$ cat src/rtl/flit_tx_credit_if.sv
// Ingress flit handshake, egress flit bus, credit-return channel and status of the ejection-link transmitter.
// The master modport drives the ingress side; the slave modport is the transmitter.
interface flit_tx_credit_if;
  logic [71:0] i_flit;
  logic        i_flit_valid;
  logic        o_flit_ready;
  logic [72:0] o_flit;
  logic [2:0]  i_credit;
  logic        i_credit_valid;
  logic [3:0]  o_credit_count;
  logic [4:0]  o_fifo_count;
  logic        o_err_framing;
  logic        o_err_credit_ovf;

  modport master (
    output i_flit, i_flit_valid, i_credit, i_credit_valid,
    input  o_flit_ready, o_flit, o_credit_count, o_fifo_count,
           o_err_framing, o_err_credit_ovf
  );

  modport slave (
    input  i_flit, i_flit_valid, i_credit, i_credit_valid,
    output o_flit_ready, o_flit, o_credit_count, o_fifo_count,
           o_err_framing, o_err_credit_ovf
  );
endinterface

$ cat src/rtl/flit_tx_credit.sv
// Credit-gated flit transmitter: framing-checked ingress into a small FIFO, one-cycle registered egress.
// Ready comes from registered occupancy only; sends stall whenever the downstream credit count is zero.
module flit_tx_credit #(
  parameter int FIFO_DEPTH  = 4,
  parameter int CREDIT_INIT = 4
) (
  input  logic             clk,
  input  logic             rst_n,
  flit_tx_credit_if.slave  bus
);
  localparam int         AW      = (FIFO_DEPTH > 1) ? $clog2(FIFO_DEPTH) : 1;
  localparam logic [4:0] DEPTH_C = 5'(FIFO_DEPTH);
  localparam logic [4:0] CINIT_C = 5'(CREDIT_INIT);

  localparam logic [1:0] T_BODY = 2'b00;
  localparam logic [1:0] T_HEAD = 2'b01;
  localparam logic [1:0] T_TAIL = 2'b10;
  localparam logic [1:0] T_HT   = 2'b11;

  typedef enum logic {ST_IDLE, ST_PKT} state_t;

  logic [71:0]   r_mem [FIFO_DEPTH];
  logic [AW-1:0] r_wr_ptr;
  logic [AW-1:0] r_rd_ptr;
  logic [4:0]    r_fifo_cnt;
  logic [3:0]    r_credit;
  logic          r_out_vld;
  logic [71:0]   r_out_dat;
  logic          r_err_framing;
  logic          r_err_ovf;
  state_t        r_state;

  logic          w_ready;
  logic          w_accept;
  logic [1:0]    w_type;
  logic          w_legal;
  logic          w_push;
  logic          w_send;
  logic [4:0]    w_credit_ret;
  logic [4:0]    w_credit_sum;
  logic          w_ovf;

  assign w_ready  = (r_fifo_cnt != DEPTH_C);
  assign w_accept = bus.i_flit_valid & w_ready;
  assign w_type   = bus.i_flit[71:70];

  always_comb begin
    w_legal = 1'b0;
    case (r_state)
      ST_IDLE: w_legal = (w_type == T_HEAD) || (w_type == T_HT);
      ST_PKT:  w_legal = (w_type == T_BODY) || (w_type == T_TAIL);
      default: w_legal = 1'b0;
    endcase
  end

  // Illegal flits still complete the handshake; they just never reach the FIFO.
  assign w_push = w_accept & w_legal;
  assign w_send = (r_fifo_cnt != 5'd0) && (r_credit != 4'd0);

  assign w_credit_ret = bus.i_credit_valid ? {2'b00, bus.i_credit} : 5'd0;
  assign w_credit_sum = {1'b0, r_credit} - 5'(w_send) + w_credit_ret;
  assign w_ovf        = (w_credit_sum > CINIT_C);

  always_ff @(posedge clk or negedge rst_n) begin
    if (!rst_n) begin
      r_state       <= ST_IDLE;
      r_err_framing <= 1'b0;
    end else if (w_accept) begin
      case (r_state)
        ST_IDLE: begin
          if (w_type == T_HEAD)
            r_state <= ST_PKT;
          else if (!w_legal)
            r_err_framing <= 1'b1;
        end
        ST_PKT: begin
          if (w_type == T_TAIL)
            r_state <= ST_IDLE;
          else if (!w_legal)
            r_err_framing <= 1'b1;
        end
        default: r_state <= ST_IDLE;
      endcase
    end
  end

  always_ff @(posedge clk) begin
    if (w_push)
      r_mem[r_wr_ptr] <= bus.i_flit;
  end

  // Power-of-two depth lets the pointers wrap naturally.
  always_ff @(posedge clk or negedge rst_n) begin
    if (!rst_n) begin
      r_wr_ptr   <= '0;
      r_rd_ptr   <= '0;
      r_fifo_cnt <= 5'd0;
    end else begin
      if (w_push)
        r_wr_ptr <= r_wr_ptr + AW'(1);
      if (w_send)
        r_rd_ptr <= r_rd_ptr + AW'(1);
      case ({w_push, w_send})
        2'b10:   r_fifo_cnt <= r_fifo_cnt + 5'd1;
        2'b01:   r_fifo_cnt <= r_fifo_cnt - 5'd1;
        default: r_fifo_cnt <= r_fifo_cnt;
      endcase
    end
  end

  always_ff @(posedge clk or negedge rst_n) begin
    if (!rst_n) begin
      r_out_vld <= 1'b0;
      r_out_dat <= '0;
    end else begin
      r_out_vld <= w_send;
      if (w_send)
        r_out_dat <= r_mem[r_rd_ptr];
    end
  end

  always_ff @(posedge clk or negedge rst_n) begin
    if (!rst_n) begin
      r_credit  <= CINIT_C[3:0];
      r_err_ovf <= 1'b0;
    end else begin
      r_credit <= w_ovf ? CINIT_C[3:0] : w_credit_sum[3:0];
      if (w_ovf)
        r_err_ovf <= 1'b1;
    end
  end

  assign bus.o_flit_ready     = w_ready;
  assign bus.o_flit           = {r_out_vld, r_out_dat};
  assign bus.o_credit_count   = r_credit;
  assign bus.o_fifo_count     = r_fifo_cnt;
  assign bus.o_err_framing    = r_err_framing;
  assign bus.o_err_credit_ovf = r_err_ovf;
endmodule

$ cat src/flat_wrapper.sv
// flat-port wrapper written by rule: the top's interface ports become plain ports
module flit_tx_credit_flat 
#(
  parameter int FIFO_DEPTH  = 4,
  parameter int CREDIT_INIT = 4
)
  (clk, rst_n, bus_i_flit, bus_i_flit_valid, bus_i_credit, bus_i_credit_valid, bus_o_flit_ready, bus_o_flit, bus_o_credit_count, bus_o_fifo_count, bus_o_err_framing, bus_o_err_credit_ovf);
  flit_tx_credit_if bus_i ();
  input  logic clk;
  input  logic rst_n;
  input wire logic [$bits(bus_i.i_flit)-1:0] bus_i_flit;
  input wire logic [$bits(bus_i.i_flit_valid)-1:0] bus_i_flit_valid;
  input wire logic [$bits(bus_i.i_credit)-1:0] bus_i_credit;
  input wire logic [$bits(bus_i.i_credit_valid)-1:0] bus_i_credit_valid;
  output wire logic [$bits(bus_i.o_flit_ready)-1:0] bus_o_flit_ready;
  output wire logic [$bits(bus_i.o_flit)-1:0] bus_o_flit;
  output wire logic [$bits(bus_i.o_credit_count)-1:0] bus_o_credit_count;
  output wire logic [$bits(bus_i.o_fifo_count)-1:0] bus_o_fifo_count;
  output wire logic [$bits(bus_i.o_err_framing)-1:0] bus_o_err_framing;
  output wire logic [$bits(bus_i.o_err_credit_ovf)-1:0] bus_o_err_credit_ovf;
  assign bus_i.i_flit = bus_i_flit;
  assign bus_i.i_flit_valid = bus_i_flit_valid;
  assign bus_i.i_credit = bus_i_credit;
  assign bus_i.i_credit_valid = bus_i_credit_valid;
  assign bus_o_flit_ready = bus_i.o_flit_ready;
  assign bus_o_flit = bus_i.o_flit;
  assign bus_o_credit_count = bus_i.o_credit_count;
  assign bus_o_fifo_count = bus_i.o_fifo_count;
  assign bus_o_err_framing = bus_i.o_err_framing;
  assign bus_o_err_credit_ovf = bus_i.o_err_credit_ovf;
  flit_tx_credit #(.FIFO_DEPTH(FIFO_DEPTH), .CREDIT_INIT(CREDIT_INIT)) u_core (.clk(clk), .rst_n(rst_n), .bus(bus_i));
endmodule
$ cat config.mk
export PLATFORM = ihp-sg13g2
export DESIGN_NAME = flit_tx_credit_flat
export DESIGN_NICKNAME = d
export VERILOG_FILES = /design/src/rtl/flit_tx_credit_if.sv /design/src/rtl/flit_tx_credit.sv /design/src/flat_wrapper.sv
export SDC_FILE = /design/constraint.sdc
export NUM_CORES = 1
export LEC_CHECK = 0
export BUFFER_PORTS_ARGS = -buffer_cell sg13g2_buf_2
export CAP_MARGIN = 20
export CORE_MARGIN = 20
export CORE_UTILIZATION = 40
export DETAILED_ROUTE_END_ITERATION = 8
export PLACE_DENSITY = 0.7
export SYNTH_ARGS = -nofsm -noshare
export SYNTH_HDL_FRONTEND = slang
export SYNTH_SLANG_ARGS = --single-unit
$ cat constraint.sdc
create_clock -name clk -period 1.6 [get_ports clk]
set_input_delay 0.32 -clock clk [delete_from_list [all_inputs] [get_ports clk]]
set_output_delay 0.32 -clock clk [all_outputs]
set_load 0.03 [all_outputs]
==> results.txt <==
Syn-to-layout area delta: 20.6%
RSZ-0062 raised after global routing: false
Post-route DRC: 0
Clock Latency Late Sink: 0.33 ns
Starting Density: 40.7%
Well Taps: 0
Ant diodes: 0
Metal3 WL: 23300 um
Postcts setup bufs: 0
DRT Metal2 WL: 26800 um
Root Buffer: buf_8
Clock power frac: 18.6%
Cts hold-fix bufs: 0
Most frequent cells after synthesis: dfrbpq_1, mux2_1, mux4_1
Deepest clock path buffer count: 3
First-pass GRT wire length: 75600 um
Reg clk slew, reported paths: 0.03 ns
I/O pin total: 164
Type of the worst setup path: reg2out
Comb pwr share: 28.6%
Post-DP HPWL: 38200 um
Arrival @ worst endpoint: 1.12 ns
Largest area contributor in the netlist: dfrbpq_1
CTS H-Tree Depth: 3
Fmax: 693 MHz
Metal4 wire length: 173 um
Tmin final: 1.44 ns
LEAKAGE: 2610 nW
Switch share: 21.8%
Max-fanout violation count: 0
Setup TNS: 0 ns
CTS tree: built
Final setup viols: 0
Final #Nets: 1625
Final WL: 50300 um
First-pass iteration count of the detailed router: 4
NetSw: 8.62 mW
Fillcell total: 3872
P_int: 30.9 mW
CP startpoint kind: flip-flop
Synth cell types: 32
Count leader, synth: dfrbpq_1
Cells after synthesis: 971
Total GRT Usage: 6.67%
Final setup skew: 0.0106 ns
Vias per cell: 5.69
Total clock sinks: 376
Via count: 8796
Worst EP required: 1.28 ns
Dpl ws: 0.0239 ns
Die ar.: 98000 sq um
FP Rows: 71
Worst Path Max Fanout: 4
PwrDens: 1100 nW/um^2
Cell Chain, Critical Path: nor4_2, nand2_2, buf_1, buf_2
Hold Fails Final Rpt: 0
Setup WS post-layout: 0.157 ns
Number of global-route vias before repair: 10100
Mapped cell area: 29800 sq um
Initial antenna violation count: 0
Seq cells post-synth: 376
Share of layout cells above drive strength 1: 21.0%
Hold Crit Class: in2reg
Synth Warn #: 1
Sequential power share: 52.8%
Slew headroom: 88.5%
Top cells by area, synth: dfrbpq_1, mux2_1, mux4_1
CP max stage delay: 0.20 ns
Main flop type after synthesis: dfrbpq_1
Wirelength per Cell: 32.5 um
Post-route ant nets: 0
Total grt overflow: 0
Status: complete, no violations
Post_cts resized: 0
Post-Syn Area per Cell: 30.7 sq um
Area share of the largest cell type after synthesis: 61.8%
Number of DRC markers in iteration 0: 214
Core ar.: 73200 sq um
Routability congestion estimate: 0.506
Fin. max-slew vios: 0
Tcrit/Tclk final: 90.2%
Crit path capture type: output port
CP max stage cell: dfrbpq_1
Die width: 313 um
Max-Cap Viols: 0
Sequential area share after synthesis: 61.8%
Die height: 313 um
IR drop worst, VDD: 16100 uV
Num CTS Buffers: 56
Worst-Margin Slew: 0.290 ns
IO buf count: 162
Largest net degree at the start of global routing: 9
## worst max-delay path: cells and delay by family (launching register included)
kind                   cells  cell delay [ns]
AND/OR/NAND/NOR            2             0.32
buffers and inverters      2             0.28
flip-flops                 1             0.20
## routing by layer
metal	GRT usage (%)	part of all wire [%]
Metal2	15.7	53
Metal3	11.4	46
Metal4	0	0.34
Metal5	0	0
## registers in the layout, summed over array words and instances, names as in the netlist
signal	cells
u_core.bus.o_credit_count	3
u_core.bus.o_err_credit_ovf	1
u_core.bus.o_err_framing	1
u_core.bus.o_fifo_count	5
u_core.r_mem	288
u_core.r_out_dat	72
u_core.r_out_vld	1
u_core.r_rd_ptr	2
u_core.r_state	1
u_core.r_wr_ptr	2
## metrics by stage
stage          std cells  util (%)  instance area [sq um]  hold slack, ns  power [mW]
2_1_floorplan       1258         -                  31900           0.284        29.3
3_3_place_gp        1483      45.8                  33500           0.279        32.2
3_5_place_dp        1483      45.8                  33500           0.291        32.4
4_1_cts             1540      49.1                  35900           0.156        39.9
5_1_grt             1545      49.1                  36000           0.146        41.2
6_report            1545      49.1                  36000           0.201        39.6
## cell families (layout without fill, tap and decap cells)
kind of cell	Yosys count	count (layout)	share of synthesized area, %
simple gates	45	45	1.39
flops	376	376	61.8
buf+inv	79	366	3.89
compound gates	23	23	0.809
mux	435	435	31.5
other cells	2	289	0.0487
xor+xnor	11	11	0.536
## final timing paths
| path | startpoint | endpoint | slack (ns) | cells after the start |
|---|---|---|---|---|
| setup / recovery | u_core.bus.o_fifo_count[4] | bus_o_flit_ready | 0.16 | 4 |
| hold / removal | bus_i_flit[33] | u_core.r_mem[3][33] | 0.20 | 2 |
| setup reg to reg | u_core.r_state | u_core.r_mem[1][24] | 0.21 | 7 |
| hold reg to reg | u_core.bus.o_err_framing | u_core.bus.o_err_framing | 0.30 | 2 |
| max in group asynchronous | rst_n | u_core.r_out_dat[0] | 0.88 | 4 |
| min in group asynchronous | rst_n | u_core.r_out_dat[23] | 0.27 | 2 |
## power by group through the flow
stage	Clock [mW]	Combinational, mW	Sequential [mW]
after CTS	7.46	11.5	21.0
final	7.37	11.3	20.9
after floorplan	0	8.02	21.3
after global placement	0	11.3	20.9
after global routing	7.77	12.1	21.3
after detailed placement	0	11.4	21.1
## layout make-up
cell class	count	area, sq um	area share, %
sequential	376	18400	51.2
multi-input combinational	514	10200	28.4
timing repair buffer	299	2790	7.75
clock buffer	57	2390	6.65
tie	289	2100	5.83
inverter	10	54.4	0.151
## layout by cell type, fill, tap and decap left out, types with 3 or more instances in the layout
cell | Yosys | final
a21oi_1 | 5 | 5
and2_1 | 6 | 6
tiehi | 1 | 288
nor2_1 | 6 | 6
a21o_1 | 5 | 5
buf_1 | 27 | 71
mux4_1 | 72 | 72
mux2_2 | 38 | 38
or3_1 | 3 | 3
o21ai_1 | 9 | 9
nand3_1 | 9 | 9
xor2_1 | 4 | 4
dfrbpq_1 | 376 | 376
inv_1 | 10 | 10
buf_8 | 36 | 15
buf_4 | 1 | 21
xnor2_1 | 7 | 7
mux2_1 | 325 | 325
buf_16 | 0 | 48
nand2_1 | 11 | 11
buf_2 | 5 | 201
(Power assumes the default switching activity.)
